$ cat src/rtl/shared_mem_arbiter.sv
// rtl/shared_mem_arbiter.sv - round-robin arbiter sharing one sync-read memory among NUM_REQ requesters
// Supports locked (atomic) sequences with an idle-timeout forced release.
module shared_mem_arbiter #(
  parameter int NUM_REQ      = 2,
  parameter int DATA_WIDTH   = 32,
  parameter int LOCK_TIMEOUT = 16
) (
  input  logic                            clk,
  input  logic                            arst_n,
  input  logic [NUM_REQ-1:0]              req_valid,
  input  logic [NUM_REQ-1:0]              req_we,
  input  logic [NUM_REQ-1:0]              req_lock,
  input  logic [NUM_REQ*DATA_WIDTH-1:0]   req_addr,
  input  logic [NUM_REQ*DATA_WIDTH-1:0]   req_wdata,
  input  logic [NUM_REQ*DATA_WIDTH/8-1:0] req_mask,
  output logic [NUM_REQ-1:0]              req_ready,
  output logic [NUM_REQ-1:0]              rsp_valid,
  output logic [DATA_WIDTH-1:0]           rsp_rdata,
  input  logic [DATA_WIDTH-1:0]           core_in_mem_data_out,
  output logic [DATA_WIDTH-1:0]           core_out_mem_addr_in,
  output logic [DATA_WIDTH-1:0]           core_out_mem_data_in,
  output logic                            core_out_mem_we_in,
  output logic [DATA_WIDTH/8-1:0]         core_out_mem_mask_in
);

  localparam int IDX_W  = $clog2(NUM_REQ);
  localparam int MASK_W = DATA_WIDTH / 8;
  localparam int CNT_W  = $clog2(LOCK_TIMEOUT + 1);
  localparam logic [IDX_W:0]   NUM_REQ_W = (IDX_W+1)'(NUM_REQ);
  localparam logic [IDX_W-1:0] LAST_IDX  = IDX_W'(NUM_REQ - 1);
  localparam logic [CNT_W-1:0] CNT_MAX   = CNT_W'(LOCK_TIMEOUT - 1);

  typedef enum logic {IDLE, LOCKED} state_t;

  state_t             state_q, state_d;
  logic [IDX_W-1:0]   rr_ptr_q, rr_ptr_d;
  logic [IDX_W-1:0]   owner_q, owner_d;
  logic [CNT_W-1:0]   idle_cnt_q, idle_cnt_d;
  logic [NUM_REQ-1:0] rsp_pend_q;

  logic               gnt_any;
  logic [IDX_W-1:0]   gnt_idx;
  logic [IDX_W:0]     scan;

  // Grant selection: in LOCKED only the owner may win, otherwise rotate from rr_ptr.
  always_comb begin
    gnt_any = 1'b0;
    gnt_idx = '0;
    scan    = '0;
    if (state_q == LOCKED) begin
      gnt_any = req_valid[owner_q];
      gnt_idx = owner_q;
    end else begin
      for (int k = 0; k < NUM_REQ; k++) begin
        scan = {1'b0, rr_ptr_q} + (IDX_W+1)'(k);
        if (scan >= NUM_REQ_W) scan = scan - NUM_REQ_W;
        if (!gnt_any && req_valid[scan[IDX_W-1:0]]) begin
          gnt_any = 1'b1;
          gnt_idx = scan[IDX_W-1:0];
        end
      end
    end
  end

  always_comb begin
    req_ready            = '0;
    core_out_mem_addr_in = '0;
    core_out_mem_data_in = '0;
    core_out_mem_we_in   = 1'b0;
    core_out_mem_mask_in = '0;
    for (int i = 0; i < NUM_REQ; i++) begin
      if (gnt_any && gnt_idx == IDX_W'(i)) begin
        req_ready[i]         = 1'b1;
        core_out_mem_addr_in = req_addr[i*DATA_WIDTH +: DATA_WIDTH];
        core_out_mem_data_in = req_wdata[i*DATA_WIDTH +: DATA_WIDTH];
        core_out_mem_we_in   = req_we[i];
        core_out_mem_mask_in = req_mask[i*MASK_W +: MASK_W];
      end
    end
  end

  always_comb begin
    state_d    = state_q;
    owner_d    = owner_q;
    idle_cnt_d = idle_cnt_q;
    rr_ptr_d   = rr_ptr_q;
    if (gnt_any) rr_ptr_d = (gnt_idx == LAST_IDX) ? '0 : gnt_idx + 1'b1;
    case (state_q)
      IDLE: begin
        if (gnt_any && req_lock[gnt_idx]) begin
          state_d    = LOCKED;
          owner_d    = gnt_idx;
          idle_cnt_d = '0;
        end
      end
      LOCKED: begin
        // An owner grant always beats an expiring counter.
        if (gnt_any) begin
          idle_cnt_d = '0;
          if (!req_lock[gnt_idx]) state_d = IDLE;
        end else if (idle_cnt_q == CNT_MAX) begin
          state_d    = IDLE;
          idle_cnt_d = '0;
        end else begin
          idle_cnt_d = idle_cnt_q + 1'b1;
        end
      end
      default: state_d = IDLE;
    endcase
  end

  always_ff @(posedge clk or negedge arst_n) begin
    if (!arst_n) begin
      state_q    <= IDLE;
      owner_q    <= '0;
      idle_cnt_q <= '0;
      rr_ptr_q   <= '0;
      rsp_pend_q <= '0;
    end else begin
      state_q    <= state_d;
      owner_q    <= owner_d;
      idle_cnt_q <= idle_cnt_d;
      rr_ptr_q   <= rr_ptr_d;
      rsp_pend_q <= req_ready;
    end
  end

  assign rsp_valid = rsp_pend_q;
  assign rsp_rdata = core_in_mem_data_out;

endmodule

$ cat config.mk
export PLATFORM = asap7
export DESIGN_NAME = shared_mem_arbiter
export DESIGN_NICKNAME = d
export VERILOG_FILES = /design/src/rtl/shared_mem_arbiter.sv
export SDC_FILE = /design/constraint.sdc
export NUM_CORES = 1
export LEC_CHECK = 0
export BUFFER_PORTS_ARGS = -buffer_cell BUFx2_ASAP7_75t_R
export CAP_MARGIN = 20
export CORE_ASPECT_RATIO = 0.8
export CORE_MARGIN = 1
export CORE_UTILIZATION = 35
export CORNER = WC
export DETAILED_ROUTE_END_ITERATION = 8
export PLACE_DENSITY_LB_ADDON = 0.25
export SETUP_SLACK_MARGIN = 50.0
export SLEW_MARGIN = 20
export SYNTH_ARGS = -nofsm -noshare
export SYNTH_HDL_FRONTEND = slang
export SYNTH_SLANG_ARGS = --single-unit
$ cat constraint.sdc
# times in ps, capacitances in fF
create_clock -name clk -period 460 [get_ports clk]
set_input_delay 46 -clock clk [delete_from_list [all_inputs] [get_ports clk]]
set_output_delay 46 -clock clk [all_outputs]
set_load 2 [all_outputs]
# Yosys cells after proc, flatten, opt, wreduce, memory -nomap -nowiden
# Cells that the tools add are included.
[totals] wordCells=65 register_bits=10 output_inout_bits=105
[op_classes] add_sub_neg=5 bitwise_logic=2 eq_ne=2 mux=39 magnitude_cmp=6 reduce_logical=6
[ops] op="32-bit two-way mux" n=4
[ops] op="1-bit two-way mux" n=28
[ops] op="5-bit two-way mux" n=3
[ops] op="5-bit one-hot mux with 2 select lines" n=1
[ops] op="1-bit by 2-bit < comparator with 1-bit output (second input constant)" n=4
[ops] op="4-bit two-way mux" n=2
[ops] op="5-bit by 1-bit adder with 5-bit output (second input constant)" n=1
[ops] op="5-bit by 4-bit == test with 1-bit output (second input constant)" n=1
[ops] op="1-bit logical AND" n=4
[ops] op="1-bit by 1-bit adder with 2-bit output (second input constant)" n=1
[ops] op="1-bit by 2-bit greater-or-equal comparator with 1-bit output (second input constant)" n=1
[ops] op="2-bit greater-or-equal comparator (second input constant)" n=1
[ops] op="2-bit inequality test (second input constant)" n=1
[ops] op="1-bit NOT" n=2
[ops] op="1-bit one-hot mux with 2 select lines" n=1
[ops] op="2-bit AND reduction" n=1
[ops] op="1-bit subtractor (second input constant)" n=2
[ops] op="1-bit adder (second input constant)" n=1
[ops] op="1-bit zero test" n=1

# Depth between registers and ports, before layout
# Gate-level depths: netlist of the first run.
[depth] word_depth=16 mapped_depth=7 mapped_depth_nobuf=5

# Worst setup path before layout of the first run
# Ideal clock, no wire load.
[synth_path] path_type="reg2out" startpoint="reg state_q" endpoint="out core_out_mem_addr_in[31]" path_stages_with_launch=8 setup_slack_ps=79.1 n_path_buf=2 arrival_ps=334.9 cell_sequence="DFFASRHQNx1 > BUFx6f > NAND2x2 > OR2x2 > OA21x2 > BUFx6f > AO21x1 > AND2x2"
[synth_between] elab_chain_cells=5
[synth_rtl] item="start: declaration" line="35" rtl="state_t state_q, state_d;"
[synth_rtl] item="start signal: assignment" line="120" rtl="state_q <= state_d;"
[synth_rtl] item="1-bit two-way mux" line="50" rtl="if (state_q == LOCKED) begin"
[synth_rtl] item="1-bit NOT" line="72" rtl="if (gnt_any && gnt_idx == IDX_W'(i)) begin"
[synth_rtl] item="1-bit logical AND" line="72"
[synth_rtl] item="32-bit two-way mux" line="72"
[synth_rtl] item="32-bit two-way mux *" line="72"
[synth_rtl] item="end: declaration" line="20" rtl="output logic [DATA_WIDTH-1:0] core_out_mem_addr_in,"
# Mark *: on every way between the ends. The rest lies on a longest branch, timed or not.

# Worst setup path after layout of the first run
[layout_path] startpoint="reg state_q" endpoint="out core_out_mem_data_in[3]"
[layout_between] elab_chain_cells=5
[layout_rtl] item="1-bit two-way mux" line="50"
[layout_rtl] item="1-bit NOT" line="72"
[layout_rtl] item="1-bit logical AND" line="72"
[layout_rtl] item="32-bit two-way mux" line="72"
[layout_rtl] item="32-bit two-way mux *" line="72"
[layout_rtl] item="end: declaration" line="21" rtl="output logic [DATA_WIDTH-1:0] core_out_mem_data_in,"
# Marks and branches as above.

==> results of run 1 <==
## state kept, by name, indices dropped and copies added (netlist names)
| name | count |
|---|---|
| idle_cnt_q | 5 |
| state_q | 1 |
| rsp_valid | 2 |
| rr_ptr_q | 1 |
| owner_q | 1 |
## path summary, 6_finish.rpt
path | depth (start not counted) | startpoint | to
setup / recovery | 8 | state_q | core_out_mem_data_in[3]
setup reg to reg | 7 | state_q | idle_cnt_q[0]
max in group asynchronous | 2 | arst_n | idle_cnt_q[2]
hold reg to reg | 1 | idle_cnt_q[4] | idle_cnt_q[4]
hold / removal | 2 | arst_n | rsp_valid[0]
min in group clk | 3 | req_lock[1] | owner_q
## stage by stage
step	utilization [%]	cell area, um2	instances	hold WS, ps	power [mW]
2_1_floorplan	-	31.70	331	17.75	0.3899
5_1_grt	58.43	51.50	569	9.395	0.6404
3_5_place_dp	51.41	45.31	560	54.49	0.4795
3_3_place_gp	51.41	45.31	560	53.66	0.4759
4_1_cts	55.57	48.97	569	10.52	0.5676
6_report	58.43	51.50	569	11.13	0.6147
## routing by layer
| layer | vias to the layer above | track usage [%] |
|---|---|---|
| M1 | 1359 | - |
| M6 | 2 | 1.585 |
| M3 | 320 | 16.63 |
| M2 | 1599 | 19.13 |
| M4 | 125 | 7.587 |
| M7 | - | 0 |
| M5 | 28 | 3.747 |
## report_power, final
part | internal [mW] | leakage, nW | switching, mW
registers | 0.0298 | 21.6 | 0.00979
clock network | 0.00520 | 2.83 | 0.00577
logic | 0.344 | 764 | 0.219
total | 0.379 | 788 | 0.235
## cells in the mapped netlist, drive strengths merged
library cell	instances	area (um2)
AND2	141	12.39
AND3	2	0.1750
AO21	72	6.313
AO22	2	0.2624
AOI21	4	0.4666
BUF	57	4.884
DFFASRHQN	10	3.791
INV	9	0.3937
NAND2	4	0.4082
NOR2	3	0.2624
OA21	4	0.4082
OA211	2	0.2333
OAI21	3	0.3499
OAI22	2	0.2916
OR2	4	0.4374
OR3	1	0.08748
OR4	1	0.1021
TIEHI	1	0.04374
## layout make-up
type / instances / area [um2]
clock buffer: 3 / 0.2187
fill: 483 / 36.64
inverter: 9 / 0.4082
multi-input combinational: 245 / 22.37
sequential: 10 / 3.791
tap: 62 / 1.808
tie: 10 / 0.4374
timing repair buffer: 230 / 22.47
## logic make-up (layout without fill, tap and decap cells)
group | after synthesis | in the layout | synth area share (%)
AOI/OAI and AO/OA | 89 | 89 | 26.60
buffers and inverters | 66 | 242 | 16.86
DFF | 10 | 10 | 12.11
other | 1 | 10 | 0.1397
and+or+nand+nor | 156 | 156 | 44.29
## what timing repair did
item                                   in CTS  in global routing
pin swaps                                   0                  3
endpoints found under the hold margin      10                  0
hold buffers                                1                  0
setup endpoints to repair                  76                 77
setup buffers                               2                  0
gates resized for setup                    83                 63
cloned                                      3                  0
==> run summary, run 1 <==
first-iteration detailed-routing DRC count: 46
#FFs+latches synth: 10
setup TNS: -1740 ps
Mapped Area: 31.30 um2
first-pass GRT wire length: 1.678 mm
CTS buffer count: 3
Clock Sink Count: 10
synthesized area per cell: 0.09721 um2
final WL: 1.098 mm
Worst path slowest cell: DFFASRHQNx1
buffers and inverters on the worst path: 4
worst-margin pin slew: 116.9 ps
critical path, cell by cell: BUFx3 -> OAI22x1 -> BUFx6f -> BUFx12f -> AND2x2 -> AO21x1 -> AND2x2 -> BUFx6f
Detailed Routing Iterations Pass 1: 3
# IOs: 281
Clock Pin Slew Worst Setup and Hold Paths: 25 ps
Via density: 6.033
R2R setup slack: 39 ps
clock skew: 3.278 ps
setup violators final: 70
fraction of layout cells with a size suffix above 1: 76.33%
status: complete, but fails checks
Worst Hold Class: input pin to asynchronous set/reset pin
Max VDD drop: 4.659 mV
grt ovf: 0
total die area: 131.5 um2
Vias: 3,433
crit share post-route: 107.1%
Max Slew Vio Count: 0
Worst setup SP type: register
pwr/cell area: 11,940 nW/um2
Initial Util: 35.52%
top fanout value on the critical path: 15
largest net degree at the start of global routing: 39
most common cell after layout, fill and taps aside: BUFx2
RSZ-0062 raised after global routing: true
routed wire length on M4: 203 um
WP data required: 414 ps
fin nets: 685
Vert. Die Dim: 10.46 um
M2 wire length: 363 um
WS Path Type: register to primary output
CP peak stage delay: 113 ps
HPWL after detailed placement: 854.8 um
Netlist cell types: 23
worst setup margin: -32.54 ps
crit path capture type: primary output
Rows: 31
Post-Synthesis Cells: 322
most frequent cells in the layout: BUFx2 (154), AND2x2 (137), AO21x1 (71), BUFx6f (55), BUFx3 (16)
max_cap viols: 0
post-route minimum period: 492.5 ps
synthesis-to-layout area growth: 64.51%
CP top delay family: buffers and inverters
clock latency on the worst-skew pair: 56 ps
Final ANT Viol Nets: 0
dpl ws: 25.07 ps
CTS tree: done
clk root buf: BUFx2
Die Width: 12.57 um
core area: 88.14 um2
Worst EP arrival: 447 ps
DR DRC count: 0
failing checks: negative setup slack
Final GP Congestion: 0.5835
diodes inserted: 0
Yosys warning total: 1
clock tree buffer depth: 2
Leakage: 788.2 nW
Max Clk Rate: 2030 MHz
DR WL/cell: 1.930 um
routed wl M3: 422 um
PortBufs: 216
Seq/Total Area, Yosys: 12.11%
number of global-route vias before repair: 3,421
global-route usage over all layers: 9.704%
Rel. slew slack: 63.48%
H-tree levels: 1
count of final hold-check violations: 0
(Power assumes the default switching activity.)
==> run 2: changes to the inputs <==
==> constraint.sdc (replaced) <==
# times in ps, capacitances in fF
create_clock -name clk -period 460 [get_ports clk]
set_input_delay 23 -clock clk [delete_from_list [all_inputs] [get_ports clk]]
set_output_delay 23 -clock clk [all_outputs]
set_load 2 [all_outputs]
==> run summary, run 2 (synthesized netlist as in run 1, its figures left out) <==
status: complete, but fails checks
failing checks: negative setup slack
PortBufs: 216 (unchanged)
Via density: 6.035 (about the same)
buffers and inverters on the worst path: 3 (-1)
Max Clk Rate: 2098 MHz (+3.3%)
CP dominant cell by count: BUFx6f
max_cap viols: 0 (unchanged)
CP top delay family: flip-flops
Worst path slowest cell: DFFASRHQNx1
CTS tree: done
WP data required: 437 ps (+23 ps)
CTS buffer count: 3 (unchanged)
crit share post-route: 103.6% (-3.4 points)
top fanout value on the critical path: 5 (-10)
Tot Pwr: 0.6272 mW (+2.0%)
Worst setup SP type: register
most frequent cells in the layout: BUFx2 (171), AND2x2 (136), AO21x1 (71), BUFx6f (56)
Rows: 31 (unchanged)
worst-margin pin slew: 78.20 ps (-38.65 ps)
Clock Pin Slew Worst Setup and Hold Paths: 32 ps (+7 ps)
combinational power share: 91.1% (-0.7 points)
DR WL/cell: 1.895 um (-1.8%)
Final ANT Viol Nets: 0 (unchanged)
# IOs: 281 (unchanged)
DR DRC count: 0 (unchanged)
diodes inserted: 0 (unchanged)
Sequential Power Share: 6.0% (-0.4 points)
pwr/cell area: 12,020 nW/um2 (+0.67%)
Max Slew Vio Count: 0 (unchanged)
max reg flops: 5 (unchanged)
CP peak stage delay: 120 ps (+8 ps)
post-route minimum period: 476.7 ps (-15.82 ps)
Vert. Die Dim: 10.46 um (unchanged)
clock power share: 2.9% (+1.1 points)
placed inst area: 45.20 um2 (-0.26%)
fin nets: 694 (+1.3%)
Final GP Congestion: 0.5735 (-1.7%)
routed wl M3: 419 um (-0.71%)
clock latency on the worst-skew pair: 58 ps (+3 ps)
clock tree buffer depth: 2 (unchanged)
clk root buf: BUFx2
Core Util, Final: 59.22% (+0.79 points)
Fin Hold WS: 5.836 ps (-5.297 ps)
core area: 88.14 um2 (unchanged)
Non-Filler Instances: 579 (+1.8%)
most common cell after layout, fill and taps aside: BUFx2
Net Sw Frac: 38.01% (-0.17 points)
Int Power: 0.3880 mW (+2.3%)
global-route usage over all layers: 9.295% (-0.41 points)
net switching power: 0.2384 mW (+1.6%)
setup violators final: 69 (-1.4%)
Final Cell Area: 52.20 um2 (+1.4%)
Clock Sink Count: 10 (unchanged)
Max VDD drop: 5.657 mV (+21%)
synthesis-to-layout area growth: 66.75%
number of global-route vias before repair: 3,401 (-0.58%)
WS Path Type: register to primary output
filler cell count in the final layout: 470 (-2.7%)
critical path, cell by cell: NAND2x2 -> OR2x2 -> OA21x2 -> BUFx6f -> BUFx6f -> AO21x1 -> AND2x2 -> BUFx6f
Rel. slew slack: 75.56% (+12 points)
RSZ-0062 raised after global routing: true
Worst EP arrival: 454 ps (+7 ps)
dpl ws: 25.03 ps (-0.04180 ps)
Worst Hold Class: input pin to asynchronous set/reset pin
placed insts: 559 (-0.18%)
grt ovf: 0 (unchanged)
H-tree levels: 1 (unchanged)
M2 wire length: 367 um (+1.1%)
routed wire length on M4: 199 um (-2.0%)
setup TNS: -776.6 ps (+963.4 ps)
worst setup margin: -16.72 ps (+15.82 ps)
first-iteration detailed-routing DRC count: 29 (-37%)
Vias: 3,494 (+1.8%)
Leakage: 787.4 nW (-0.10%)
fraction of layout cells with a size suffix above 1: 76.79% (+0.46 points)
HPWL after detailed placement: 858.2 um (+0.40%)
Die Width: 12.57 um (unchanged)
final WL: 1.097 mm (about the same)
total die area: 131.5 um2 (unchanged)
Initial Util: 35.52% (unchanged)
count of final hold-check violations: 0 (unchanged)
Detailed Routing Iterations Pass 1: 3 (unchanged)
crit path capture type: primary output
R2R setup slack: 57 ps (+18 ps)
Reg with most FFs: idle_cnt_q
first-pass GRT wire length: 1.616 mm (-3.7%)
clock skew: 4.511 ps (+1.233 ps)
largest net degree at the start of global routing: 46 (+18%)
==> run 2: worst reg2reg max path: stages, from the launching register on <==
cell and delay [ps]:
DFFASRHQNx1 120, NAND2x2 36, OAI22x1 29, BUFx6f 46
AO22x1 58, AO21x2 57, OAI21x1 23
==> run 2: cell type report <==
type	count	area [um2]	share of cell area, %
Clock buffer	4	0.3937	0.7542
Sequential cell	10	3.791	7.263
Tap cell	62	1.808	3.464
Tie cell	10	0.4374	0.8380
Inverter	9	0.4082	0.7821
Timing Repair Buffer	239	22.93	43.94
Multi-Input combinational cell	245	22.42	42.96
==> run 2: timing repair <==
item / CTS / global route
pin swaps: 0 / 30
resized for setup: 14 / 128
endpoints found under the setup margin: 76 / 77
endpoints found under the hold margin: 11 / 0
hold buffers: 3 / 0
setup buffers: 6 / 2
cloned: 2 / 3
==> run 2: worst paths after layout <==
path,startpoint,endpoint,cells after the start
min in group clk,req_lock[1],owner_q,4
max,state_q,core_out_mem_data_in[29],8
max in group asynchronous,arst_n,idle_cnt_q[1],3
max reg2reg,state_q,idle_cnt_q[0],6
min,arst_n,rsp_valid[1],3
min reg2reg,idle_cnt_q[4],idle_cnt_q[4],1
==> run 2: metal layers <==
metal  track usage [%]  vias up
M5               4.597       28
M7                   0        -
M6               1.585        2
M2               19.14     1642
M3               15.18      319
M4               6.313      125
M1                   -     1378
==> run 2: power by group through the flow <==
stage | Combinational (mW) | Sequential (mW) | Clock, mW
final | 0.571 | 0.0378 | 0.0180
after floorplan | 0.354 | 0.0358 | 0
after detailed placement | 0.435 | 0.0407 | 0
after global placement | 0.432 | 0.0404 | 0
after CTS | 0.464 | 0.0394 | 0.0182
after global routing | 0.596 | 0.0386 | 0.0191
==> run 3: changes to the inputs <==
Settings changed: CTS_BUF_LIST set to BUFx8_ASAP7_75t_R BUFx16f_ASAP7_75t_R.
==> run summary, run 3 (synthesized netlist as in run 1, its figures left out) <==
combinational power share: 89.2% (-1.9 points)
dpl ws: 25.03 ps (unchanged)
HPWL after detailed placement: 858.2 um (unchanged)
critical path depth in cells: 8 (unchanged)
global-route usage over all layers: 9.321% (+0.026 points)
Worst Reg-to-Reg Cells: 6 (unchanged)
count of final hold-check violations: 0 (unchanged)
net switching power: 0.2380 mW (-0.17%)
R2R Path Start: state_q
Via density: 6.055 (+0.34%)
H-tree levels: 1 (unchanged)
crit path capture type: primary output
Clock Sink Count: 10 (unchanged)
Net Sw Frac: 37.42% (-0.59 points)
grt ovf: 0 (unchanged)
Max VDD drop: 5.723 mV (+1.2%)
# IOs: 281 (unchanged)
DR WL/cell: 1.891 um (-0.18%)
worst-margin pin slew: 77.98 ps (-0.2223 ps)
final WL: 1.095 mm (-0.18%)
first-pass GRT wire length: 1.617 mm (about the same)
largest net degree at the start of global routing: 46 (unchanged)
max reg flops: 5 (unchanged)
most common cell after layout, fill and taps aside: BUFx2
WP data required: 437 ps (about the same)
clk root buf: BUFx8
CTS buffer count: 3 (unchanged)
crit share post-route: 102.8% (-0.86 points)
crit path from: state_q
Detailed Routing Iterations Pass 1: 2 (-1)
Reg with most FFs: idle_cnt_q
Fin Hold WS: 10.32 ps (+4.483 ps)
worst setup margin: -12.76 ps (+3.956 ps)
failing checks: negative setup slack
clock power share: 4.9% (+2.0 points)
Max Clk Rate: 2115 MHz (+0.84%)
Initial Util: 35.52% (unchanged)
clock latency on the worst-skew pair: 60 ps (about the same)
RSZ-0062 raised after global routing: true
Vias: 3,506 (+0.34%)
setup TNS: -526.0 ps (+250.7 ps)
most frequent cells in the layout: BUFx2 (169), AND2x2 (136), AO21x1 (71), BUFx6f (57)
Die Width: 12.57 um (unchanged)
total die area: 131.5 um2 (unchanged)
fraction of layout cells with a size suffix above 1: 76.60% (-0.19 points)
critical path, cell by cell: NAND2x2 -> OR2x2 -> OA21x2 -> BUFx6f -> BUFx12f -> AO21x1 -> AND2x2 -> BUFx6f
Vert. Die Dim: 10.46 um (unchanged)
CTS tree: done
clock tree buffer depth: 2 (unchanged)
clock skew: 1.183 ps (-3.328 ps)
synthesis-to-layout area growth: 66.98%
buffers and inverters on the worst path: 3 (unchanged)
Final GP Congestion: 0.5735 (unchanged)
diodes inserted: 0 (unchanged)
setup violators final: 69 (unchanged)
fin nets: 694 (unchanged)
PortBufs: 216 (unchanged)
Worst path slowest cell: DFFASRHQNx1
post-route minimum period: 472.8 ps (-3.956 ps)
Clock Pin Slew Worst Setup and Hold Paths: 17 ps (-15 ps)
DR DRC count: 0 (unchanged)
top fanout value on the critical path: 14 (+9)
Worst R2R End: idle_cnt_q[3]
Leakage: 788.8 nW (+0.18%)
core area: 88.14 um2 (unchanged)
pwr/cell area: 12,170 nW/um2 (+1.3%)
Worst EP arrival: 450 ps (-4 ps)
Worst Hold Class: input pin to asynchronous set/reset pin
first-iteration detailed-routing DRC count: 24 (-17%)
Rows: 31 (unchanged)
Int Power: 0.3973 mW (+2.4%)
Max Slew Vio Count: 0 (unchanged)
number of global-route vias before repair: 3,402 (+0.029%)
CP endpoint: core_out_mem_addr_in[22]
WS Path Type: register to primary output
CP top delay family: flip-flops
Final ANT Viol Nets: 0 (unchanged)
Worst setup SP type: register
Rel. slew slack: 75.63% (about the same)
R2R setup slack: 64 ps (+7 ps)
CP peak stage delay: 115 ps (-5 ps)
Sequential Power Share: 6.0% (about the same)
max_cap viols: 0 (unchanged)
status: complete, but fails checks
CP dominant cell by count: BUFx6f
run 3: cell types whose count changed in the layout (fill, tap and decap cells not counted):
cell,delta
BUFx12f,-2
BUFx6f,+1
BUFx10,+1
INVx2,-1
BUFx8,+3
BUFx2,-2
BUFx4f,-1
INVx1,+1
run 3: area by class of cell:
type,instances,area (um2)
Clock buffer,4,0.6998
Fill cell,464,35.87
Inverter,9,0.3937
Multi-Input combinational cell,245,22.42
Sequential cell,10,3.791
Tap cell,62,1.808
Tie cell,10,0.4374
Timing Repair Buffer,239,22.72
run 3: power by group through the flow:
stage / clock, mW / sequential, mW / combinational (mW)
2_1_floorplan: 0 / 0.0358 / 0.354
3_3_place_gp: 0 / 0.0404 / 0.432
3_5_place_dp: 0 / 0.0407 / 0.435
4_1_cts: 0.0311 / 0.0396 / 0.464
5_1_grt: 0.0322 / 0.0389 / 0.592
6_report: 0.0309 / 0.0381 / 0.567
run 3: stage by stage:
step	std cells	util, %	power, mW	cell area (um2)
after CTS	574	53.80	0.5351	47.41
after floorplan	331	-	0.3899	31.70
after global placement	559	51.28	0.4726	45.20
final	579	59.31	0.6361	52.27
after global routing	579	59.31	0.6632	52.27
after detailed placement	559	51.28	0.4753	45.20
run 3: timing repair:
item                                   in CTS  in global routing
gates resized for setup                    14                123
endpoints found under the hold margin      11                  0
setup endpoints to repair                  76                 77
cloned                                      2                  3
setup buffers                               6                  2
pin swaps                                   0                 31
hold buffers                                3                  0
run 3: routing by layer:
layer / global-route usage, % / vias up / share of wire [%] / routed length (um)
M1: - / 1378 / - / -
M2: 19.11 / 1641 / 33 / 366
M3: 15.25 / 330 / 38 / 420
M4: 6.580 / 127 / 18 / 199
M5: 4.408 / 28 / 8.3 / 91
M6: 1.585 / 2 / 1.6 / 17
M7: 0 / - / 0 / 0
run 3: how the worst min path moves through the flow:
stage | from | endpoint | slack, ps
after floorplan | arst_n | idle_cnt_q[0] | -5
after global placement | arst_n | rsp_valid[0] | 31
after detailed placement | arst_n | rsp_valid[1] | 31
after CTS | arst_n | rsp_valid[1] | 10
after global routing | arst_n | rsp_valid[0] | 12
final | arst_n | rsp_valid[1] | 10
run 3: worst reg2reg max path: stages, from the launching register on:
cell and delay, ps:
DFFASRHQNx1 115, NAND2x2 36, OAI22x1 29, BUFx6f 47
AO22x1 57, AO21x2 57, OAI21x1 23
